### config.mk
export PLATFORM = asap7
export DESIGN_NAME = led_matrix_scan
export DESIGN_NICKNAME = d
export VERILOG_FILES = /design/src/rtl/led_matrix_scan.sv
export SDC_FILE = /design/constraint.sdc
export NUM_CORES = 1
export LEC_CHECK = 0
export ABC_AREA = 1
export BUFFER_PORTS_ARGS = -buffer_cell BUFx3_ASAP7_75t_R
export CORE_ASPECT_RATIO = 0.5
export CORE_MARGIN = 0.75
export CORE_UTILIZATION = 35
export CORNER = TC
export DETAILED_ROUTE_END_ITERATION = 7
export SETUP_SLACK_MARGIN = 15.0
export SKIP_CTS_REPAIR_TIMING = 1
export SYNTH_ARGS = -nofsm -noshare
export SYNTH_HDL_FRONTEND = slang
export SYNTH_SLANG_ARGS = --single-unit
### constraint.sdc
# times in ps, capacitances in fF
create_clock -name clk -period 495 [get_ports clk]
set_input_delay 0 -clock clk [delete_from_list [all_inputs] [get_ports clk]]
set_output_delay 0 -clock clk [all_outputs]
set_load 10 [all_outputs]
### src/rtl/led_matrix_scan.sv
// led_matrix_scan: 4x4 LED matrix row scanner with 16-level PWM per pixel.
// A shadow buffer is written through wr_*; commit copies it into the active
// buffer just before row 0 (or at once when idle) so frames never tear.
// Ports:
//   clk, rst_n          clock, asynchronous active-low reset
//   enable              scan enable (level)
//   wr_en/addr/data     shadow-buffer write port, addr = {row, col}
//   commit              request shadow -> active copy
//   aled                one-hot anode drive for the scanned row
//   kled_oe             per-column cathode enable, 0 = pixel lit
//   row                 row currently scanned
//   frame_start         pulse on the first ON cycle of row 0
//   commit_pending      a commit is waiting for its copy slot
module led_matrix_scan #(
    parameter int unsigned SLOT_CYC  = 4,
    parameter int unsigned BLANK_CYC = 8
) (
    input  logic       clk,
    input  logic       rst_n,
    input  logic       enable,
    input  logic       wr_en,
    input  logic [3:0] wr_addr,
    input  logic [3:0] wr_data,
    input  logic       commit,
    output logic [3:0] aled,
    output logic [3:0] kled_oe,
    output logic [1:0] row,
    output logic       frame_start,
    output logic       commit_pending
);

    localparam int unsigned BLANK_W = $clog2(BLANK_CYC + 1);
    localparam int unsigned SUB_W   = $clog2(SLOT_CYC + 1);

    typedef enum logic [1:0] {S_IDLE, S_BLANK, S_ON} state_t;

    state_t             state, state_nx;
    logic [BLANK_W-1:0] blank_cnt, blank_cnt_nx;
    logic [SUB_W-1:0]   sub_cnt, sub_cnt_nx;
    logic [3:0]         slot, slot_nx;
    logic [1:0]         row_nx;
    logic               pend_nx;
    logic               copy;
    logic               blank_last;
    logic               sub_last;
    logic [3:0]         aled_nx;
    logic [3:0]         kled_nx;
    logic               fs_nx;

    logic [3:0] shadow [16];
    logic [3:0] active [16];

    // State register
    always_ff @(posedge clk or negedge rst_n) begin
        if (!rst_n) begin
            state          <= S_IDLE;
            row            <= 2'd0;
            blank_cnt      <= '0;
            sub_cnt        <= '0;
            slot           <= 4'd0;
            commit_pending <= 1'b0;
        end else begin
            state          <= state_nx;
            row            <= row_nx;
            blank_cnt      <= blank_cnt_nx;
            sub_cnt        <= sub_cnt_nx;
            slot           <= slot_nx;
            commit_pending <= pend_nx;
        end
    end

    // Next-state, scan counters and commit handling
    always_comb begin
        state_nx     = state;
        row_nx       = row;
        blank_cnt_nx = blank_cnt;
        sub_cnt_nx   = sub_cnt;
        slot_nx      = slot;
        blank_last   = (blank_cnt == BLANK_W'(BLANK_CYC - 1));
        sub_last     = (sub_cnt == SUB_W'(SLOT_CYC - 1));

        case (state)
            S_IDLE: begin
                row_nx = 2'd0;
                if (enable) begin
                    state_nx     = S_BLANK;
                    blank_cnt_nx = '0;
                end
            end
            S_BLANK: begin
                if (!enable) begin
                    state_nx = S_IDLE;
                    row_nx   = 2'd0;
                end else if (blank_last) begin
                    state_nx   = S_ON;
                    sub_cnt_nx = '0;
                    slot_nx    = 4'd0;
                end else begin
                    blank_cnt_nx = blank_cnt + BLANK_W'(1);
                end
            end
            S_ON: begin
                if (!enable) begin
                    state_nx = S_IDLE;
                    row_nx   = 2'd0;
                end else if (sub_last) begin
                    sub_cnt_nx = '0;
                    if (slot == 4'd15) begin
                        state_nx     = S_BLANK;
                        blank_cnt_nx = '0;
                        row_nx       = row + 2'd1;
                    end else begin
                        slot_nx = slot + 4'd1;
                    end
                end else begin
                    sub_cnt_nx = sub_cnt + SUB_W'(1);
                end
            end
            default: begin
                state_nx = S_IDLE;
                row_nx   = 2'd0;
            end
        endcase

        // Copy slot: anytime while idle, else the last blank cycle before row 0
        copy    = commit_pending &&
                  ((state == S_IDLE) ||
                   ((state == S_BLANK) && enable && blank_last && (row == 2'd0)));
        pend_nx = copy ? 1'b0 : (commit_pending | commit);
    end

    // Output decode from next state; pixels come from shadow on the copy edge
    always_comb begin
        aled_nx = 4'd0;
        kled_nx = 4'hF;
        fs_nx   = 1'b0;
        if (state_nx == S_ON) begin
            aled_nx = 4'd1 << row_nx;
            for (int c = 0; c < 4; c++) begin
                kled_nx[c] = ((copy ? shadow[{row_nx, 2'(c)}] : active[{row_nx, 2'(c)}])
                              <= slot_nx);
            end
            fs_nx = (state == S_BLANK) && (row_nx == 2'd0);
        end
    end

    // Registered drive outputs
    always_ff @(posedge clk or negedge rst_n) begin
        if (!rst_n) begin
            aled        <= 4'd0;
            kled_oe     <= 4'hF;
            frame_start <= 1'b0;
        end else begin
            aled        <= aled_nx;
            kled_oe     <= kled_nx;
            frame_start <= fs_nx;
        end
    end

    // Shadow and active pixel buffers; the copy sees the pre-write shadow
    always_ff @(posedge clk or negedge rst_n) begin
        if (!rst_n) begin
            for (int i = 0; i < 16; i++) begin
                shadow[i] <= 4'd0;
                active[i] <= 4'd0;
            end
        end else begin
            if (wr_en) begin
                shadow[wr_addr] <= wr_data;
            end
            if (copy) begin
                for (int i = 0; i < 16; i++) begin
                    active[i] <= shadow[i];
                end
            end
        end
    end

endmodule

==> impl_metrics.tcl, run 1 <==
set metrics [dict create \
    fin_hold_ws_ps -2.28 \
    yosysUniqueCellTypes 28 \
    routabilityCongestion 0.546 \
    cts_made_buffers 17 \
    htreeDepth 4 \
    rr_worst_depth 13 \
    wirelength_um 2250 \
    final_antenna_net_count 0 \
    worstMarginPinSlew_ps 140 \
    crit_type "flip-flop to flip-flop" \
    setup_violations 0 \
    coreArea_um2 330 \
    path_common_cell "AOI21x1" \
    outcome "finished, violations left" \
    synth_top_cell_area_share_pct 48.9 \
    nFillCells 1663 \
    slew_violations 0 \
    p_total_mw 1.49 \
    cts_buffer_depth 2 \
    violations "hold timing" \
    power_density_nw_per_um2 10900 \
    max_slew_margin_pct 56.1 \
    die_area_um2 400 \
    groute.usage.overall_pct 7.11 \
    grt_max_degree 62 \
    yosysTopAreaCell "DFFASRHQNx1" \
    wl_m4_um 181 \
    layout_common_cells "153 x NOR2x1, 153 x DFFASRHQNx1, 153 x TIEHIx1" \
    antenna_cells 0 \
    grt_first_pass_wirelength_um 3570 \
    startpoint_type "flip-flop" \
    finalCriticalPeriod_ps 428 \
    via_count 7535 \
    clock_latency_ps 81 \
    final_core_util_pct 41.4 \
    crit_family "simple AND/OR/NAND/NOR gates" \
    hpwl_um 1550 \
    row_count 47 \
    syn_area_um2 119 \
    start_util_pct 36.0 \
    grt_pass1_vias 6677 \
    finalSetupTns_ps 0 \
    synth-seq-cells 153 \
    dr.pass1.iters 3 \
    timing.final.ws_setup_ps 66.6 \
    grt_overflow 0 \
    cp_num_buf_inv 2 \
    drc_errors 0 \
    yosys-top-cells-area "DFFASRHQNx1 49%, NOR2x1 11%, AO21x1 10%, AOI21x1 5.7%, INVx1 4.2%" \
    p_leak_nw 87.7 \
    dr_wl_m3_um 996 \
    worstPathArrival_ps 484 \
    layout_worst_path_cycle_share_pct 86.5 \
    required_ps 551 \
    synth_cells 844 \
    cap_viol_max_count 0 \
    crit_chain "NOR2x1, NAND2x2, NOR2x2, AOI21x1, INVx4, BUFx3, NAND3x1, AOI21x1, OAI21x1, NAND2x1, AOI21x1, NOR2x1, NAND2x1" \
    wire_per_inst_um 1.96 \
    drive_gt1_share_pct 11.4 \
    yosys_warnings 1 \
    clock-sinks 153 \
    critPathMaxFanout 24 \
    area_growth_pct 15.1 \
    die_y_um 14.5 \
    die-width_um 27.5 \
    drt_iter0_markers 222 \
    root_buffer "BUFx8" \
    path_depth 13 \
    cts_tree "built" \
    ys_seq_area_share_pct 48.9 \
    clk_pin_slew_ps 13 \
    vias_per_cell 6.56 \
    peakVddDrop_mv 3.83 \
    end_kind "flip-flop" \
    numPortBuffers 24 \
    hold_viol 19 \
    wl_m2_um 1040 \
    hp-class "primary input to async pin" \
    rsz0062_at_grt "false" \
    avgSynthCellArea_um2 0.140 \
    clock.fmax_mhz 2330 \
    pre_cts_slack_ps 68.0 \
    final_nets 1031 \
    max_stage_delay_ps 70 \
    cpMaxStageDelayCell "DFFASRHQNx1" \
    ios 25 \
    finalClockSkew_ps 8.05 \
]
-- cell families after synthesis --
| logic type | synth area share, % |
|---|---|
| buffers and inverters | 8.57 |
| other | 0.0369 |
| flip-flops | 48.9 |
| AND/OR/NAND/NOR | 22.7 |
| AO/OA/AOI/OAI | 19.7 |
-- Yosys cell counts --
master and n:
DFFASRHQNx1 153, NOR2x1 153, AO21x1 137, INVx1 115, AOI21x1 58, NAND2x1 47
BUFx2 37, OAI21x1 33, AND3x1 31, NAND3x1 28, BUFx3 11, AND2x2 10
OA21x2 6, NAND2x2 5, OR3x1 3, BUFx4 2, BUFx4f 2, BUFx6f 2
INVx2 2, AND3x2 1, AOI211x1 1, BUFx10 1, BUFx12f 1, INVx3 1
INVx4 1, NOR2x2 1, NOR3x1 1, TIEHIx1 1
-- sequential cells by signal, summed over array words and instances (netlist names) --
signal	flops
commit_pending	1
active	64
state	2
frame_start	1
shadow	64
blank_cnt	4
row	2
slot	4
sub_cnt	3
aled	4
kled_oe	4
-- through the flow --
stage               area [um2]  std cells  hold slack [ps]
global placement           127       1094             26.8
floorplan                  125        996            -26.7
finish                     136       1149            -2.28
CTS                        135       1126            -59.4
global route               136       1149            0.257
detailed placement         127       1094             26.5
-- power by group --
part | total [mW] | internal (mW) | switching [mW]
Combinational | 0.481 | 0.197 | 0.284
Clock | 0.434 | 0.262 | 0.172
Sequential | 0.574 | 0.511 | 0.0629
-- worst register-to-register path: stages, from the launching register on --
cell and delay, ps:
DFFASRHQNx1 70, NOR2x1 27, NAND2x2 24, NOR2x2 23
AOI21x1 43, INVx4 18, BUFx3 57, NAND3x1 37
AOI21x1 20, OAI21x1 24, NAND2x1 14, AOI21x1 15
NOR2x1 15, NAND2x1 16
-- metal layers --
layer  vias to the layer above  global-route usage, %  share of wire, %
M4                          43                   2.13               8.0
M6                           0                      0                 0
M5                           0                   1.71               1.5
M7                           -                      0                 0
M2                        4310                   18.8                46
M3                         320                   12.4                44
M1                        2862                      -                 -
-- final timing paths --
check | slack [ps] | to | from
setup / recovery | 67 | kled_oe[2]$_DFF_PN1_ | sub_cnt[0]$_DFFE_PN0P_
setup reg to reg | 67 | kled_oe[2]$_DFF_PN1_ | sub_cnt[0]$_DFFE_PN0P_
hold / removal | -2 | shadow[20]$_DFFE_PN0P_ | rst_n
min in group clk | 3 | shadow[7]$_DFFE_PN0P_ | wr_en
hold reg to reg | 60 | blank_cnt[1]$_DFFE_PN0P_ | blank_cnt[1]$_DFFE_PN0P_
max in group asynchronous | 426 | kled_oe[1]$_DFF_PN1_ | rst_n
-- cell type report --
cell class | count | area, um2 | area share (%)
clock buffer | 21 | 5.90 | 4.33
clock inverter | 11 | 1.49 | 1.09
inverter | 119 | 5.31 | 3.89
multi-input combinational | 515 | 50.4 | 36.9
sequential | 153 | 58.0 | 42.5
tap | 118 | 3.44 | 2.52
tie | 153 | 6.69 | 4.91
timing repair buffer | 59 | 5.23 | 3.84
(Power assumes the default switching activity.)
==> run 2: changes to the inputs <==
clock period = 430 ps   (was 495 ps; I/O delays follow)
==> run 2 against run 1 <==
The flow now finishes without violations. Global-route usage grew 0.14 points. Critical path depth is the same. Count of clock-buffer cells in the layout grew 1. Flip-flop and latch count is the same. Clock skew shrank 2.1 ps. Sequential share of layout area shrank 0.75 points. Routed wire length grew 7.4%.
==> impl_metrics.tcl, run 2 (synthesis results as in run 1) <==
set metrics [dict create \
    outcome "completed" \
    wire_per_inst_um 2.08 \
    cts_made_buffers 17 \
    final_cell_area_um2 139 \
    dp.cells 1095 \
    whs_endpoint "shadow[0]$_DFFE_PN0P_" \
    pre_cts_slack_ps 21.4 \
    fin_hold_ws_ps 3.07 \
    final_core_util_pct 42.1 \
    wirelength_um 2420 \
    grt_first_pass_wirelength_um 3620 \
    power_density_nw_per_um2 12700 \
    max_slew_margin_pct 55.6 \
    hold_path_depth 4 \
    cts_buffer_depth 2 \
    hpwl_um 1610 \
    timing.final.ws_setup_ps 28.5 \
    peakVddDrop_mv 4.32 \
    power.switching_uw 609 \
    via_count 7807 \
    crit_chain "NOR2x1, NAND2x2, NOR2x2, AOI21x1, INVx4, BUFx5, NAND3x1, AOI21x1, OAI21x1, NAND3x1, AOI21x1, NOR2x1, NAND2x1" \
    die_y_um 14.5 \
    crit_family "simple AND/OR/NAND/NOR gates" \
    critPathMaxFanout 24 \
    r2r_end "kled_oe[0]$_DFF_PN1_" \
    root_buffer "BUFx8" \
    htreeDepth 4 \
    clock_latency_ps 80 \
    die-width_um 27.5 \
    area_growth_pct 17.1 \
    power_frac_clock_pct 29.4 \
    hold_viol 0 \
    dpl-instance-area_um2 128 \
    worstMarginPinSlew_ps 142 \
    nFillCells 1626 \
    required_ps 488 \
    dr.pass1.iters 3 \
    ios 25 \
    grt_pass1_vias 6873 \
    vias_per_cell 6.71 \
    cp_num_buf_inv 2 \
    slew_violations 0 \
    crit_type "flip-flop to flip-flop" \
    clock.fmax_mhz 2490 \
    worstHoldStart "wr_en" \
    max_stage_delay_ps 71 \
    start_util_pct 36.0 \
    hp-class "primary input to flip-flop" \
    antenna_cells 0 \
    cpMaxStageDelayCell "DFFASRHQNx1" \
    end_kind "flip-flop" \
    final_nets 1046 \
    p_leak_nw 92.2 \
    reg.largest.list "active x64, shadow x64" \
    finalClockSkew_ps 5.98 \
    rsz0062_at_grt "false" \
    swShare_pct 34.6 \
    layout_worst_path_cycle_share_pct 93.4 \
    startpoint_type "flip-flop" \
    worstPathArrival_ps 459 \
    p_seq_share_pct 37.6 \
    grt_max_degree 66 \
    pwr-share-comb_pct 33.0 \
    regToRegSetupSlack_ps 29 \
    routabilityCongestion 0.554 \
    path_depth 13 \
    layout_common_cells "153 x DFFASRHQNx1, 153 x TIEHIx1, 152 x NOR2x1" \
    clock-sinks 153 \
    row_count 47 \
    path_common_cell "AOI21x1" \
    drive_gt1_share_pct 13.2 \
    drc_errors 0 \
    die_area_um2 400 \
    numPortBuffers 24 \
    rr_worst_depth 13 \
    cap_viol_max_count 0 \
    grt_overflow 0 \
    drt_iter0_markers 255 \
    finalSetupTns_ps 0 \
    setup_violations 0 \
    groute.usage.overall_pct 7.25 \
    cts_tree "built" \
    p_int_mw 1.15 \
    final_antenna_net_count 0 \
    reg2reg_from "slot[0]$_DFF_PN0_" \
    finalCriticalPeriod_ps 401 \
    p_total_mw 1.76 \
    fin_cells 1164 \
    clk_pin_slew_ps 13 \
    coreArea_um2 330 \
]
==> run 2: how the worst max path moves through the flow <==
| stage | end | from | slack, ps |
|---|---|---|---|
| floorplan | kled_oe[1]$_DFF_PN1_ | sub_cnt[0]$_DFFE_PN0P_ | 61 |
| finish | kled_oe[0]$_DFF_PN1_ | slot[0]$_DFF_PN0_ | 29 |
| detailed placement | kled_oe[3]$_DFF_PN1_ | state[1]$_DFF_PN0_ | 21 |
| global route | kled_oe[0]$_DFF_PN1_ | slot[0]$_DFF_PN0_ | 16 |
| CTS | kled_oe[3]$_DFF_PN1_ | state[1]$_DFF_PN0_ | 16 |
| global placement | kled_oe[1]$_DFF_PN1_ | state[0]$_DFF_PN0_ | 26 |
==> run 2: worst min-delay path, delay by kind of cell <==
kind | cells | cell delay (ps)
and+or+nand+nor | 2 | 53
buffers and inverters | 1 | 16
AOI/OAI and AO/OA | 1 | 26
==> run 2: layout make-up <==
type                       count  area, um2  share of cell area (%)
sequential                   153       58.0                    41.8
multi-input combinational    515       50.7                    36.5
timing repair buffer          74       7.20                    5.19
tie                          153       6.69                    4.82
clock buffer                  22       6.24                    4.49
inverter                     119       5.34                    3.84
tap                          118       3.44                    2.48
clock inverter                10       1.21                   0.871
==> run 2: power by group through the flow <==
stage | sequential, mW | combinational (mW) | clock [mW]
floorplan | 0.661 | 0.494 | 0
global placement | 0.668 | 0.543 | 0
detailed placement | 0.669 | 0.547 | 0
CTS | 0.662 | 0.550 | 0.521
global route | 0.669 | 0.612 | 0.536
finish | 0.662 | 0.580 | 0.516
==> run 2: metal layers <==
metal	vias to the layer above	GRT usage (%)	part of all wire [%]	wire length (um)
M3	402	12.8	45	1090
M5	0	1.32	1.0	25
M6	0	0	0	0
M2	4483	18.7	44	1070
M1	2890	-	-	-
M4	32	2.85	9.5	230
M7	-	0	0	0
==> run 3: changes to the inputs <==
CORE_ASPECT_RATIO = 0.9   (was 0.5)
CORE_UTILIZATION = 30   (was 35)
==> run 3 against run 2 <==
Largest cell class unchanged. Setup slack gained 1.3 ps. Non-clock buffer count grew 14. Design area shrank 0.41%. Sequential power is essentially flat. Core utilization shrank 6.6 points. Critical endpoint unchanged. Die area grew 14%. Critical path depth is the same. Cell count grew 2.9%.
==> impl_metrics.tcl, run 3 (synthesis results as in run 1) <==
set metrics [dict create \
    ios 25 \
    clock.fmax_mhz 2500 \
    final_nets 1060 \
    grt_first_pass_wirelength_um 3580 \
    layout_worst_path_cycle_share_pct 93.1 \
    start_util_pct 30.5 \
    cts_buffer_depth 2 \
    rsz0062_at_grt "false" \
    end_kind "flip-flop" \
    clock_latency_ps 89 \
    fin_cells 1198 \
    via_count 7653 \
    layout_common_cells "153 x NOR2x1, 153 x DFFASRHQNx1, 153 x TIEHIx1" \
    peakVddDrop_mv 4.23 \
    die_y_um 20.4 \
    coreArea_um2 389 \
    drt_iter0_markers 208 \
    reg.largest.list "active x64, shadow x64" \
    hp-class "primary input to flip-flop" \
    finalCriticalPeriod_ps 400 \
    grt_overflow 0 \
    routabilityCongestion 0.533 \
    area_growth_pct 16.6 \
    root_buffer "BUFx4" \
    grt_max_degree 70 \
    cpMaxStageDelayCell "DFFASRHQNx1" \
    drive_gt1_share_pct 14.0 \
    htreeDepth 4 \
    cap_viol_max_count 0 \
    outcome "completed" \
    dpl-instance-area_um2 128 \
    critPathMaxFanout 13 \
    dp.cells 1119 \
    worstPathArrival_ps 469 \
    row_count 69 \
    cts_tree "built" \
    cts_made_buffers 17 \
    vias_per_cell 6.39 \
    wire_per_inst_um 1.98 \
    hold_viol 0 \
    max_slew_margin_pct 61.9 \
    grt_pass1_vias 6568 \
    numPortBuffers 24 \
    wirelength_um 2370 \
    clock-sinks 153 \
    setup_violations 0 \
    max_stage_delay_ps 71 \
    dr.pass1.iters 3 \
    final_cell_area_um2 138 \
    groute.usage.overall_pct 6.33 \
    p_leak_nw 87.9 \
    drc_errors 0 \
    die_area_um2 457 \
    required_ps 498 \
    clk_pin_slew_ps 19 \
    finalClockSkew_ps 6.03 \
    path_common_cell "AOI21x1" \
    finalSetupTns_ps 0 \
    crit_chain "NOR2x1, NAND2x2, NOR2x2, AOI21x1, INVx4, BUFx3, NAND3x1, AOI21x1, OAI21x1, NAND3x1, AOI21x1, NOR2x1, NAND2x1" \
    slew_violations 0 \
    die-width_um 22.5 \
    startpoint_type "flip-flop" \
    crit_type "flip-flop to flip-flop" \
    hpwl_um 1550 \
    final_antenna_net_count 0 \
    worstMarginPinSlew_ps 122 \
    antenna_cells 0 \
    p_total_mw 1.61 \
    power_density_nw_per_um2 11600 \
]
[run 3: cell types whose count changed in the layout (fill, tap and decap cells not counted), sizes merged]
cell and delta:
INV -1, BUF +10, CKINVDC +5
[run 3: cell type report]
cell class | instances | area (um2)
repair buffers | 88 | 7.64
well taps | 138 | 4.02
fillers | 1851 | 251
multi-input cells | 515 | 50.4
clock inverters | 14 | 2.80
flip-flops and latches | 153 | 58.0
clock buffers | 18 | 3.44
inverters | 119 | 5.34
tie cells | 153 | 6.69
[run 3: stage by stage]
step	worst slack, ps	utilization [%]	hold WS (ps)
2_1_floorplan	60.9	-	-26.7
3_3_place_gp	10.6	33.0	26.0
3_5_place_dp	2.52	33.0	26.0
4_1_cts	-2.05	34.6	-72.7
5_1_grt	13.9	35.5	1.09
6_report	29.8	35.5	2.50
[run 3: final timing paths]
| check | startpoint | end | slack, ps | depth (start not counted) |
|---|---|---|---|---|
| worst max-delay path | sub_cnt[0]$_DFFE_PN0P_ | kled_oe[0]$_DFF_PN1_ | 30 | 13 |
| worst min-delay path | wr_data[3] | shadow[19]$_DFFE_PN0P_ | 2 | 4 |
| worst max register to register | sub_cnt[0]$_DFFE_PN0P_ | kled_oe[0]$_DFF_PN1_ | 30 | 13 |
| worst min register to register | blank_cnt[1]$_DFFE_PN0P_ | blank_cnt[1]$_DFFE_PN0P_ | 59 | 1 |
| max in group asynchronous | rst_n | kled_oe[3]$_DFF_PN1_ | 342 | 6 |
| min in group asynchronous | rst_n | active[13]$_DFFE_PN0P_ | 13 | 6 |
[run 3: power breakdown]
part,internal (mW),leakage [nW],switching (mW)
clock,0.188,7.11,0.197
combinational,0.235,54.2,0.330
sequential,0.586,26.5,0.0730
[run 3: per-layer routing]
metal  routed length, um  part of all wire [%]  global-route usage (%)  vias to the layer above
M4                   182                   7.7                    2.02                       36
M1                     -                     -                       -                     2920
M7                     0                     0                       0                        -
M5                    31                   1.3                    1.57                        0
M6                     0                     0                       0                        0
M2                  1080                    45                    16.5                     4352
M3                  1080                    45                    11.1                      345
[run 3: worst max-delay path, delay by kind of cell (launching register included)]
kind / cells / cell delay, ps
AO/OA/AOI/OAI: 4 / 81
buffers and inverters: 2 / 77
flip-flops: 1 / 71
AND/OR/NAND/NOR: 7 / 142
